===== config.mk =====
export PLATFORM = asap7
export DESIGN_NAME = snn_apb_csr
export DESIGN_NICKNAME = d
export VERILOG_FILES = /design/src/rtl/snn_apb_csr.sv
export SDC_FILE = /design/constraint.sdc
export NUM_CORES = 1
export LEC_CHECK = 0
export BUFFER_PORTS_ARGS = -buffer_cell BUFx2_ASAP7_75t_R
export CORE_MARGIN = 1
export CORE_UTILIZATION = 59
export CORNER = BC
export DETAILED_ROUTE_END_ITERATION = 12
export GPL_ROUTABILITY_DRIVEN = 0
export PLACE_DENSITY_LB_ADDON = 0.15
export REMOVE_ABC_BUFFERS = 1
export SLEW_MARGIN = 20
export SYNTH_ARGS = -nofsm -noshare
export SYNTH_HDL_FRONTEND = slang
export SYNTH_SLANG_ARGS = --single-unit

===== constraint.sdc =====
# times in ps, capacitances in fF
create_clock -name clk -period 290 [get_ports clk]
set_input_delay 0 -clock clk [delete_from_list [all_inputs] [get_ports clk]]
set_output_delay 0 -clock clk [all_outputs]
set_load 3 [all_outputs]

===== src/rtl/snn_apb_csr.sv =====
// snn_apb_csr: APB slave CSR block for the SNN core.
// Decodes APB transfers into core configuration (enable, threshold, leak).
// Exposes status, a saturating spike counter and a sticky interrupt.
// Completion is delayed by WAIT_STATES access cycles with pready low.
// Optional: define SNN_APB_PSLVERR_EN to add the pslverr output.
//
// state | meaning
// IDLE  | no transfer; waiting for an APB setup phase
// WAIT  | access phase, pready low, counting down wait states
// DONE  | pready high for one cycle; a write commits on the closing edge
module snn_apb_csr #(
    parameter int          ADDR_W      = 8,
    parameter int          WAIT_STATES = 0,
    parameter int          CNT_W       = 32,
    parameter logic [15:0] THRESH_RST  = 16'h0100
) (
    input  logic              clk,
    input  logic              rst_n,
    input  logic              psel,
    input  logic              penable,
    input  logic              pwrite,
    input  logic [ADDR_W-1:0] paddr,
    input  logic [31:0]       pwdata,
    output logic [31:0]       prdata,
    output logic              pready,
`ifdef SNN_APB_PSLVERR_EN
    output logic              pslverr,
`endif
    output logic              snn_enable,
    output logic              snn_soft_clr,
    output logic [15:0]       snn_threshold,
    output logic [7:0]        snn_leak,
    input  logic              snn_busy,
    input  logic              spike_in,
    output logic              irq
);

    typedef enum logic [1:0] {IDLE, WAIT, DONE} state_t;

    localparam logic [ADDR_W-1:0] A_CTRL    = ADDR_W'(8'h00);
    localparam logic [ADDR_W-1:0] A_THRESH  = ADDR_W'(8'h04);
    localparam logic [ADDR_W-1:0] A_LEAK    = ADDR_W'(8'h08);
    localparam logic [ADDR_W-1:0] A_STATUS  = ADDR_W'(8'h0C);
    localparam logic [ADDR_W-1:0] A_SPIKE   = ADDR_W'(8'h10);
    localparam logic [ADDR_W-1:0] A_IRQ_CLR = ADDR_W'(8'h14);
    localparam logic [ADDR_W-1:0] A_LIMIT   = ADDR_W'(8'h18);

    // Loaded on entry to WAIT; a zero-wait build never enters WAIT.
    localparam logic [3:0] WAIT_LOAD = 4'((WAIT_STATES > 0) ? WAIT_STATES - 1 : 0);

    state_t            state_q;
    logic [3:0]        wait_cnt_q;
    logic [ADDR_W-1:0] addr_q;
    logic              wr_q;
    logic [31:0]       wdata_q;
    logic              pready_q;
    logic [31:0]       prdata_q;

    logic              ctrl_en_q;
    logic              ctrl_ie_q;
    logic [15:0]       thresh_q;
    logic [7:0]        leak_q;
    logic [CNT_W-1:0]  cnt_q;
    logic [CNT_W-1:0]  limit_q;
    logic              irq_pend_q;
    logic              soft_clr_q;

    logic              commit;
    logic              irq_set;
    logic              irq_clr;

    // Read data mux; the caller chooses the live or latched address so a
    // zero-wait read can load prdata on the same edge that latches paddr.
    function automatic logic [31:0] rd_mux(input logic [ADDR_W-1:0] a);
        logic [31:0] r;
        r = '0;
        case (a)
            A_CTRL:   r = {29'b0, ctrl_ie_q, 1'b0, ctrl_en_q};
            A_THRESH: r = {16'b0, thresh_q};
            A_LEAK:   r = {24'b0, leak_q};
            A_STATUS: r = {30'b0, irq_pend_q, snn_busy};
            A_SPIKE:  r = 32'(cnt_q);
            A_LIMIT:  r = 32'(limit_q);
            default:  r = '0;
        endcase
        return r;
    endfunction

`ifdef SNN_APB_PSLVERR_EN
    logic pslverr_q;

    // Unmapped address, or a write aimed at a read-only register.
    function automatic logic is_err(input logic [ADDR_W-1:0] a, input logic w);
        logic mapped;
        mapped = (a == A_CTRL) || (a == A_THRESH) || (a == A_LEAK) ||
                 (a == A_STATUS) || (a == A_SPIKE) || (a == A_IRQ_CLR) ||
                 (a == A_LIMIT);
        return !mapped || (w && ((a == A_STATUS) || (a == A_SPIKE)));
    endfunction

    assign pslverr = pslverr_q;
`endif

    assign commit  = (state_q == DONE) && wr_q;
    assign irq_set = (limit_q != '0) && (cnt_q >= limit_q);
    assign irq_clr = commit && (addr_q == A_IRQ_CLR) && wdata_q[0];

    // Transfer FSM with registered pready/prdata (and pslverr).
    always_ff @(posedge clk or negedge rst_n) begin
        if (!rst_n) begin
            state_q    <= IDLE;
            wait_cnt_q <= '0;
            addr_q     <= '0;
            wr_q       <= 1'b0;
            wdata_q    <= '0;
            pready_q   <= 1'b0;
            prdata_q   <= '0;
`ifdef SNN_APB_PSLVERR_EN
            pslverr_q  <= 1'b0;
`endif
        end else begin
            case (state_q)
                IDLE: begin
                    pready_q <= 1'b0;
                    prdata_q <= '0;
`ifdef SNN_APB_PSLVERR_EN
                    pslverr_q <= 1'b0;
`endif
                    if (psel && !penable) begin
                        addr_q  <= paddr;
                        wr_q    <= pwrite;
                        wdata_q <= pwdata;
                        if (WAIT_STATES == 0) begin
                            state_q  <= DONE;
                            pready_q <= 1'b1;
                            prdata_q <= pwrite ? 32'h0 : rd_mux(paddr);
`ifdef SNN_APB_PSLVERR_EN
                            pslverr_q <= is_err(paddr, pwrite);
`endif
                        end else begin
                            state_q    <= WAIT;
                            wait_cnt_q <= WAIT_LOAD;
                        end
                    end
                end
                WAIT: begin
                    if (!psel) begin
                        state_q <= IDLE;
                    end else if (wait_cnt_q == 4'd0) begin
                        state_q  <= DONE;
                        pready_q <= 1'b1;
                        prdata_q <= wr_q ? 32'h0 : rd_mux(addr_q);
`ifdef SNN_APB_PSLVERR_EN
                        pslverr_q <= is_err(addr_q, wr_q);
`endif
                    end else begin
                        wait_cnt_q <= wait_cnt_q - 4'd1;
                    end
                end
                default: begin
                    state_q  <= IDLE;
                    pready_q <= 1'b0;
                    prdata_q <= '0;
`ifdef SNN_APB_PSLVERR_EN
                    pslverr_q <= 1'b0;
`endif
                end
            endcase
        end
    end

    // Configuration registers, write commit and soft-clear pulse.
    always_ff @(posedge clk or negedge rst_n) begin
        if (!rst_n) begin
            ctrl_en_q  <= 1'b0;
            ctrl_ie_q  <= 1'b0;
            thresh_q   <= THRESH_RST;
            leak_q     <= 8'h01;
            limit_q    <= '0;
            soft_clr_q <= 1'b0;
        end else begin
            soft_clr_q <= commit && (addr_q == A_CTRL) && wdata_q[1];
            if (commit) begin
                case (addr_q)
                    A_CTRL: begin
                        ctrl_en_q <= wdata_q[0];
                        ctrl_ie_q <= wdata_q[2];
                    end
                    A_THRESH: thresh_q <= wdata_q[15:0];
                    A_LEAK:   leak_q   <= wdata_q[7:0];
                    A_LIMIT:  limit_q  <= wdata_q[CNT_W-1:0];
                    default:  ;
                endcase
            end
        end
    end

    // Saturating spike counter; the soft-clear pulse beats a same-cycle spike.
    always_ff @(posedge clk or negedge rst_n) begin
        if (!rst_n) begin
            cnt_q <= '0;
        end else if (soft_clr_q) begin
            cnt_q <= '0;
        end else if (spike_in && ctrl_en_q && (cnt_q != '1)) begin
            cnt_q <= cnt_q + 1'b1;
        end
    end

    // Sticky interrupt; a set condition overrides a same-cycle clear.
    always_ff @(posedge clk or negedge rst_n) begin
        if (!rst_n) begin
            irq_pend_q <= 1'b0;
        end else if (irq_set) begin
            irq_pend_q <= 1'b1;
        end else if (irq_clr) begin
            irq_pend_q <= 1'b0;
        end
    end

    assign pready        = pready_q;
    assign prdata        = prdata_q;
    assign snn_enable    = ctrl_en_q;
    assign snn_soft_clr  = soft_clr_q;
    assign snn_threshold = thresh_q;
    assign snn_leak      = leak_q;
    assign irq           = irq_pend_q & ctrl_ie_q;

endmodule


==> results.txt, run 1 <==
----------------------------------------------------
[GRT]
  Maximum number of pins on one net before global-route repair ... 61
  Vias in the first global route ... 9578
  Global-route wire length before repair ... 4600 um
  GRT Overall Usage ... 12.5%
  Leftover overflow at the end of global routing ... 0

[Detailed routing]
  Drt first-iter violations ... 225
  Wirelength, routed ... 2800 um
  Remaining antenna violation count ... 0
  Number of DRC violations after detailed routing ... 0
  First drt pass iteration count ... 4
  Top metal layer carrying routed signals ... M5
  Vias ... 9977
  Sum of M4 wire segment lengths after detailed routing ... 313 um
  Per-cell routed wire length ... 1.92 um
  M2 wire length ... 912 um
  Vias per std cell ... 6.82
  Total length of routed M3 wires ... 1500 um

[Placement]
  Placed Instance Area ... 144 um2
  DP Wirelength ... 1790 um
  Count of input and output buffers ... 106
  Placed cell count ... 1220

[Yosys]
  Synth unique cells ... 44
  Yosys Warn Count ... 1
  Mapped cell area ... 128 um2
  Mapped Cells ... 869
  Average size of a mapped cell ... 0.147 um2
  Sequential cell area fraction in the yosys report ... 49.6%
  Post-synthesis sequential element count ... 167

[Setup path]
  Required time at the worst-slack endpoint ... 337 ps
  Sort of element at the start of the critical path ... flop
  Maximum fanout encountered on the critical timing path ... 9
  Type of the worst setup path ... flop to flop
  Source of the critical timing path ... cnt_q[18]
  CP Capture Type ... flop
  Setup slack, reg-to-reg ... 37 ps
  Origin of the critical flop-to-flop path ... cnt_q[18]
  Worst endpoint data arrival time ... 300 ps

[Power]
  Total power per unit cell area ... 13300 nW/um2
  Power share of the combinational group ... 28.0%
  Sequential group share of total power ... 37.6%
  Total power consumption of the routed design ... 2.18 mW
  Clock power share ... 34.4%
  Net switching power ... 0.749 mW
  Net switching fraction of the power ... 34.4%
  Internal power of the cells ... 1.43 mW
  Worst vdd rail ir drop ... 5.42 mV
  Static Leakage ... 83.1 nW

[Final layout]
  Area used by sequential logic in the layout ... 63.3 um2
  Post-Layout Cell Count ... 1462
  ANT cells ... 0
  Final Net Count ... 1388
  Fraction of layout instances using a drive strength above 1 ... 40.3%
  Final design instance area without fill ... 164 um2
  Area of combinational cells with multiple inputs ... 55.1 um2
  Area grow syn2layout ... 28.8%
  Filler instances ... 1031

[Clock tree]
  Clk pin slew, worst setup/hold paths ... 15 ps
  Post-CTS repair timing setup buffer count ... 0
  TritonCTS Sinks ... 167
  TritonCTS buffer count ... 17
  CTS Buffer Depth ... 2
  Max H-tree Level ... 4
  Buffer cell driving the clock tree root ... BUFx4_ASAP7_75t_R
  TritonCTS clock tree ... done
  Worst skew pair latency ... 64 ps

[STA]
  Setup repair after global routing missed its margin ... no
  Min cycle time layout ... 253 ps
  Hold Worst Slack ... 3.18 ps
  Least-Margin Pin Slew ... 218 ps
  Largest clock skew in the final design ... 4.33 ps
  Achievable frequency ... 3.96 GHz
  Part of the cycle the worst path needs ... 87.1%
  Number of failing setup endpoints in the final timing report ... 0
  Slew Limit Headroom ... 32.0%
  Number of hold-slack violations in the final timing report ... 0
  Max Slew Vio Count ... 0

[Outcome]
  Result of the run ... finished, final reports clean

[Hold path]
  Tightest Hold Check Type ... input port to asynchronous set/reset pin

[Floorplanning]
  Site row count ... 54
  Die W ... 16.7 um
  Die ar. ... 279 um2
  Top-Level Pins ... 107
  Total core area ... 213 um2
  Vertical die dimension ... 16.7 um
  Initial core utilization ... 59.8%

[Run]
  Max-Cap Viols ... 0

----------------------------------------------------
==> critical path: stages (launching register included) <==
cell and delay [ps]:
DFFASRHQNx1_ASAP7_75t_R 55, OR5x1_ASAP7_75t_R 44, NOR3x1_ASAP7_75t_R 14, AND4x1_ASAP7_75t_R 44, AO21x1_ASAP7_75t_R 38, OA21x2_ASAP7_75t_R 24, OA21x2_ASAP7_75t_R 15
==> power groups by stage <==
stage	Clock [mW]	Combinational, mW	Sequential (mW)
detailed placement	0	0.519	0.831
global route	0.777	0.638	0.825
global placement	0	0.514	0.830
floorplan	0	0.385	0.828
finish	0.750	0.611	0.819
CTS	0.752	0.604	0.818
==> layer usage <==
layer | vias to the layer above | GRT usage [%]
M7 | - | 0
M3 | 705 | 27.1
M5 | 0 | 3.08
M6 | 0 | 0
M2 | 5436 | 27.9
M4 | 110 | 2.68
M1 | 3726 | -
==> state kept, by name, indices dropped and copies added, names as in the netlist, 8 cells and up <==
| name | cells |
|---|---|
| snn_threshold | 16 |
| prdata | 32 |
| wdata_q | 32 |
| cnt_q | 32 |
| limit_q | 32 |
| addr_q | 8 |
| snn_leak | 8 |
==> Yosys cell counts (all sizes together) <==
cell type  instances  share of area (%)
NAND2             63                4.3
OAI21             12                1.1
OR4               13                1.1
OA33               1               0.11
XNOR2             17                2.1
OR2               10               0.69
AO32               2               0.18
OAI22              1               0.11
AND2              25                1.7
AND5               5               0.46
AOI221             1               0.16
AND4              11               0.88
DFFASRHQN        167                 50
MAJ                4               0.41
OR3               19                1.4
AND3              52                3.6
AO21              67                4.6
NOR3               3               0.48
BUF               55                3.3
AOI21             41                3.7
AO211              1               0.18
AOI22              5               0.57
AOI211             1               0.14
NAND3              2               0.25
OA211             45                4.1
OR5                4               0.37
AO22               9               0.92
OA31               1               0.17
INV              114                3.9
OA222              8                1.1
OA21              48                3.8
AO31               1               0.18
NOR2              58                4.0
AO222              2               0.27
TIEHI              1              0.034
==> metrics by stage <==
stage	util, %	setup TNS, ps	worst slack (ps)
after floorplan	-	-960	-34.7
after CTS	77.1	0	39.4
after detailed placement	67.6	0	44.2
after global placement	67.6	0	47.1
final	77.1	0	37.3
after global routing	77.1	0	30.2
==> cell type report <==
type,instances,area share (%)
sequential,167,38.5
clock inverter,12,0.665
tie,167,4.44
clock buffer,20,2.34
tap,108,1.92
timing repair buffer,342,15.6
multi-input combinational,532,33.5
inverter,114,3.04
==> worst paths after layout <==
check | end | cells after the start
hold / removal | snn_threshold[8] | 6
max in group asynchronous | limit_q[16] | 6
hold reg to reg | snn_leak[3] | 1
setup / recovery | cnt_q[0] | 6
setup reg to reg | cnt_q[0] | 6
min in group clk | prdata[2] | 5
==> cells in the final DEF, fill, tap and decap left out, types with 22 or more instances in the layout <==
master and instances:
AND2x2_ASAP7_75t_R 25, AND3x1_ASAP7_75t_R 51, AO21x1_ASAP7_75t_R 66, AOI21x1_ASAP7_75t_R 41, BUFx2_ASAP7_75t_R 316, BUFx3_ASAP7_75t_R 22
DFFASRHQNx1_ASAP7_75t_R 167, INVx1_ASAP7_75t_R 113, NAND2x1_ASAP7_75t_R 63, NOR2x1_ASAP7_75t_R 58, OA211x2_ASAP7_75t_R 45, OA21x2_ASAP7_75t_R 48
TIEHIx1_ASAP7_75t_R 167
==> what timing repair did <==
item	4_1_cts	5_1_grt
gates resized for setup	0	0
hold buffers	210	0
endpoints found under the hold margin	123	0
==> cells by family after synthesis <==
kind of cell / Yosys count / share of synthesized area, %
simple gates: 265 / 19.1
compound gates: 246 / 21.5
other cells: 1 / 0.0343
xor+xnor: 17 / 2.15
buf+inv: 169 / 7.21
fa+ha+maj: 4 / 0.411
flops: 167 / 49.6
Power figures use the tool's default switching activity.
==> run 2, diff against run 1 <==
CORE_UTILIZATION = 60   (was 59)
CTS_BUF_LIST = BUFx4_ASAP7_75t_R   (was default)
RECOVER_POWER = 50   (was default)
==> results.txt, run 2 (same netlist as run 1, synthesis figures left out) <==
----------------------------------------------------
[Outcome]
  Result of the run ... finished, final reports clean

[Setup path]
  Maximum fanout encountered on the critical timing path ... 9
  CP delay by family, top ... simple AND/OR/NAND/NOR gates
  Number of buffers and inverters on the critical path ... 0
  CP max-delay cell ... DFFASRHQNx1_ASAP7_75t_R
  Setup slack, reg-to-reg ... 36 ps
  CP Capture Type ... flop
  Sort of element at the start of the critical path ... flop
  Worst stage delay on the critical path ... 56 ps
  Most Frequent Cell on Critical Path ... OA21x2_ASAP7_75t_R
  Worst endpoint data arrival time ... 298 ps
  Crit path cell chain ... OR5x1, NOR3x1, AND4x1, AO21x1, OA21x2, OA21x2
  Type of the worst setup path ... flop to flop
  Required time at the worst-slack endpoint ... 334 ps

[Run]
  Max-Cap Viols ... 0

[STA]
  Number of failing setup endpoints in the final timing report ... 0
  Number of hold-slack violations in the final timing report ... 0
  Largest clock skew in the final design ... 4.70 ps
  Setup repair after global routing missed its margin ... no
  Least-Margin Pin Slew ... 181 ps
  Slew Limit Headroom ... 43.5%
  Achievable frequency ... 3.93 GHz
  Min cycle time layout ... 254 ps
  Max Slew Vio Count ... 0
  Hold Worst Slack ... 0.535 ps
  Setup total negative slack ... 0 ps
  Part of the cycle the worst path needs ... 87.7%

[Floorplanning]
  Initial core utilization ... 61.4%
  Total core area ... 208 um2
  Die W ... 16.6 um
  Die ar. ... 275 um2
  Top-Level Pins ... 107
  Vertical die dimension ... 16.6 um
  Site row count ... 53

[GRT]
  Global-route wire length before repair ... 4470 um
  Leftover overflow at the end of global routing ... 0
  Maximum number of pins on one net before global-route repair ... 53
  GRT Overall Usage ... 12.3%
  Vias in the first global route ... 9236

[Clock tree]
  Post-CTS repair timing setup buffer count ... 0
  Buffer cell driving the clock tree root ... BUFx4_ASAP7_75t_R
  TritonCTS buffer count ... 17
  Clk pin slew, worst setup/hold paths ... 26 ps
  TritonCTS Sinks ... 167
  Worst skew pair latency ... 57 ps
  Max H-tree Level ... 4
  TritonCTS clock tree ... done
  CTS Buffer Depth ... 2

[Final layout]
  Final cell utilization of the core ... 78.1%
  Filler instances ... 1007
  Final Net Count ... 1375
  Post-Layout Cell Count ... 1447
  ANT cells ... 0
  Fraction of layout instances using a drive strength above 1 ... 39.7%
  Area grow syn2layout ... 27.1%
  Most frequent cells in the layout ... BUFx2_ASAP7_75t_R, DFFASRHQNx1_ASAP7_75t_R, TIEHIx1_ASAP7_75t_R, INVx1_ASAP7_75t_R, AO21x1_ASAP7_75t_R
  Most common cell after layout, fill and taps aside ... BUFx2_ASAP7_75t_R

[Power]
  Worst vdd rail ir drop ... 4.40 mV
  Static Leakage ... 80.1 nW
  Total power per unit cell area ... 12000 nW/um2
  Total power consumption of the routed design ... 1.95 mW

[Detailed routing]
  Wirelength, routed ... 2780 um
  Per-cell routed wire length ... 1.92 um
  Number of DRC violations after detailed routing ... 0
  Drt first-iter violations ... 249
  Remaining antenna violation count ... 0
  Vias ... 9936
  First drt pass iteration count ... 4
  Vias per std cell ... 6.87

[Placement]
  Count of input and output buffers ... 106
  DP Wirelength ... 1810 um
  Placed cell count ... 1217

[Hold path]
  Tightest Hold Check Type ... input port to flop

----------------------------------------------------
[run 2: worst paths after layout]
path	to	depth (start not counted)	start
worst max-delay path	cnt_q[0]	6	cnt_q[18]
worst min-delay path	prdata[8]	5	paddr[4]
worst max register to register	cnt_q[0]	6	cnt_q[18]
worst min register to register	snn_leak[3]	1	snn_leak[3]
max in group asynchronous	snn_leak[0]	6	rst_n
min in group asynchronous	snn_leak[4]	6	rst_n
[run 2: power by group]
group	internal (mW)	switching [mW]
combinational	0.320	0.286
sequential	0.707	0.108
clock	0.178	0.348
[run 2: worst register-to-register path: stages (launching register included)]
cell and delay [ps]:
DFFASRHQNx1_ASAP7_75t_R 56, OR5x1_ASAP7_75t_R 46, NOR3x1_ASAP7_75t_R 15, AND4x1_ASAP7_75t_R 45
AO21x1_ASAP7_75t_R 39, OA21x2_ASAP7_75t_R 25, OA21x2_ASAP7_75t_R 15
[run 2: what timing repair did]
action                     in CTS  in global routing
hold endpoints to repair      114                  1
setup endpoints to repair       0                  0
hold buffers                  197                  1
gates resized for setup         0                  0
[run 2: cell type report]
| class | instances | area (um2) | share of cell area [%] |
|---|---|---|---|
| inverter | 114 | 5.00 | 3.08 |
| tap | 106 | 3.09 | 1.90 |
| clock buffer | 17 | 1.74 | 1.07 |
| clock inverter | 15 | 2.25 | 1.38 |
| sequential | 167 | 63.3 | 39.0 |
| timing repair buffer | 329 | 24.5 | 15.1 |
| tie | 167 | 7.30 | 4.50 |
| multi-input combinational | 532 | 55.1 | 34.0 |
[run 2: through the flow]
step | setup WS (ps) | cell area [um2]
after floorplan | -34.7 | 131
after global placement | 47.5 | 144
after detailed placement | 44.5 | 144
after CTS | 38.3 | 162
after global routing | 31.3 | 162
final | 35.7 | 162
[run 2: per-layer routing]
layer | routed length [um] | global-route usage, % | up-vias | share of wire [%]
M7 | 0 | 0 | - | 0
M6 | 0 | 0 | 0 | 0
M5 | 96 | 3.51 | 0 | 3.5
M4 | 314 | 2.55 | 97 | 11
M3 | 1460 | 26.5 | 715 | 53
M2 | 905 | 27.6 | 5424 | 33
M1 | - | - | 3700 | -
==> run 3, diff against run 2 <==
CTS_BUF_LIST = BUFx8_ASAP7_75t_R   (was BUFx4_ASAP7_75t_R)
==> results.txt, run 3 (same netlist as run 1, synthesis figures left out) <==
----------------------------------------------------
[STA]
  Least-Margin Pin Slew ... 194 ps
  Max Slew Vio Count ... 0
  Number of failing setup endpoints in the final timing report ... 0
  Hold Worst Slack ... 3.71 ps
  Largest clock skew in the final design ... 6.08 ps
  Achievable frequency ... 3.94 GHz
  Number of hold-slack violations in the final timing report ... 0
  Slew Limit Headroom ... 39.3%
  Part of the cycle the worst path needs ... 87.5%
  Min cycle time layout ... 254 ps
  Setup repair after global routing missed its margin ... no
  Final worst setup slack ... 36.2 ps

[Final layout]
  Area used by sequential logic in the layout ... 63.3 um2
  Final cell utilization of the core ... 77.6%
  Most common cell after layout, fill and taps aside ... BUFx2_ASAP7_75t_R
  Final Net Count ... 1342
  Most frequent cells in the layout ... BUFx2_ASAP7_75t_R, DFFASRHQNx1_ASAP7_75t_R, TIEHIx1_ASAP7_75t_R, INVx1_ASAP7_75t_R, AO21x1_ASAP7_75t_R
  Filler instances ... 1001
  Area grow syn2layout ... 26.3%
  Area of combinational cells with multiple inputs ... 55.1 um2
  ANT cells ... 0
  Fraction of layout instances using a drive strength above 1 ... 38.1%

[Detailed routing]
  Number of DRC violations after detailed routing ... 0
  Remaining antenna violation count ... 0
  Wirelength, routed ... 2740 um
  First drt pass iteration count ... 4
  Per-cell routed wire length ... 1.93 um
  Vias per std cell ... 6.91
  Vias ... 9771
  Drt first-iter violations ... 231

[Setup path]
  Type of the worst setup path ... flop to flop
  Source of the critical timing path ... cnt_q[18]
  Worst R2R Path Depth ... 6
  Reg2reg end ... cnt_q[0]
  Critical Path End ... cnt_q[0]
  CP delay by family, top ... simple AND/OR/NAND/NOR gates
  Worst endpoint data arrival time ... 289 ps
  Worst stage delay on the critical path ... 55 ps
  Sort of element at the start of the critical path ... flop
  Origin of the critical flop-to-flop path ... cnt_q[18]
  CP Capture Type ... flop
  Number of buffers and inverters on the critical path ... 0
  Crit path cell chain ... OR5x1, NOR3x1, AND4x1, AO21x1, OA21x2, OA21x2
  CP max-delay cell ... DFFASRHQNx1_ASAP7_75t_R
  Setup slack, reg-to-reg ... 36 ps
  Maximum fanout encountered on the critical timing path ... 9
  Number of gates on the worst path with buffers counted ... 6
  Required time at the worst-slack endpoint ... 325 ps
  Most Frequent Cell on Critical Path ... OA21x2_ASAP7_75t_R

[GRT]
  Fraction of M2 tracks used by global routing ... 27.1%
  Global-route wire length before repair ... 4400 um
  GRT Overall Usage ... 12.2%
  M4 track utilization from global routing ... 2.86%
  Leftover overflow at the end of global routing ... 0
  Vias in the first global route ... 9172
  GRT M3 Usage ... 26.3%
  Most crowded layer after global routing ... M2
  Maximum number of pins on one net before global-route repair ... 51

[Clock tree]
  CTS Buffer Depth ... 2
  Post-CTS Resized ... 0
  TritonCTS buffer count ... 17
  Clk pin slew, worst setup/hold paths ... 18 ps
  TritonCTS clock tree ... done
  # hold bufs at CTS ... 165
  TritonCTS Sinks ... 167
  Post-CTS repair timing setup buffer count ... 0
  Max H-tree Level ... 4
  Buffer cell driving the clock tree root ... BUFx8_ASAP7_75t_R
  Worst skew pair latency ... 51 ps

[Floorplanning]
  Die W ... 16.6 um
  Initial core utilization ... 61.4%
  Site row count ... 53
  Vertical die dimension ... 16.6 um
  Total core area ... 208 um2
  Die ar. ... 275 um2
  Top-Level Pins ... 107

[Run]
  Max-Cap Viols ... 0

[Power]
  Total power per unit cell area ... 12900 nW/um2
  Static Leakage ... 80.0 nW
  Worst vdd rail ir drop ... 5.41 mV

[Placement]
  Post-place setup slack ... 44.5 ps
  DP Wirelength ... 1810 um
  Count of input and output buffers ... 106

[Hold path]
  Tightest Hold Check Type ... input port to flop
  Number of cells on the worst hold path ... 4

[Outcome]
  Result of the run ... finished, final reports clean

----------------------------------------------------
run 3: changes by cell type in the layout (fill, tap and decap cells not counted), sizes merged:
cell	previous run	this run
BUF	346	314
INV	125	124
run 3: worst min-delay path, cell delays in order:
cell	delay (ps)
BUFx2_ASAP7_75t_R	10
BUFx2_ASAP7_75t_R	18
AO21x1_ASAP7_75t_R	26
NOR2x1_ASAP7_75t_R	12
run 3: per-stage QoR:
stage / power (mW) / cell area, um2 / TNS (ps) / instances
after floorplan: 1.21 / 131 / -960 / 980
final: 2.09 / 161 / 0 / 1414
after global placement: 1.34 / 144 / 0 / 1217
after CTS: 2.08 / 161 / 0 / 1414
after detailed placement: 1.35 / 144 / 0 / 1217
after global routing: 2.15 / 161 / 0 / 1414
run 3: how the worst min path moves through the flow:
stage	startpoint	to	slack [ps]
after floorplan	rst_n	snn_leak[0]	-26
final	paddr[4]	prdata[6]	4
after detailed placement	pwdata[12]	wdata_q[12]	15
after global placement	pwdata[6]	wdata_q[6]	15
after global routing	pwdata[31]	wdata_q[31]	2
after CTS	pwdata[31]	wdata_q[31]	0.08
run 3: final cells by class:
cell class	instances	share of cell area, %
repair buffers	296	13.7
well taps	106	1.92
tie cells	167	4.53
multi-input cells	532	34.2
clock buffers	18	1.95
flip-flops and latches	167	39.3
inverters	114	3.10
clock inverters	14	1.36
run 3: report_power, final:
group	switching, mW	leakage, nW	total [mW]	internal (mW)
sequential	0.107	17.6	0.818	0.711
clock	0.360	3.79	0.675	0.315
combinational	0.283	58.6	0.595	0.312
run 3: per-layer routing:
layer	wire (um)	vias to the layer above
M1	-	3634
M2	915	5370
M3	1450	678
M4	287	87
M5	83	2
M6	0	0
M7	0	-
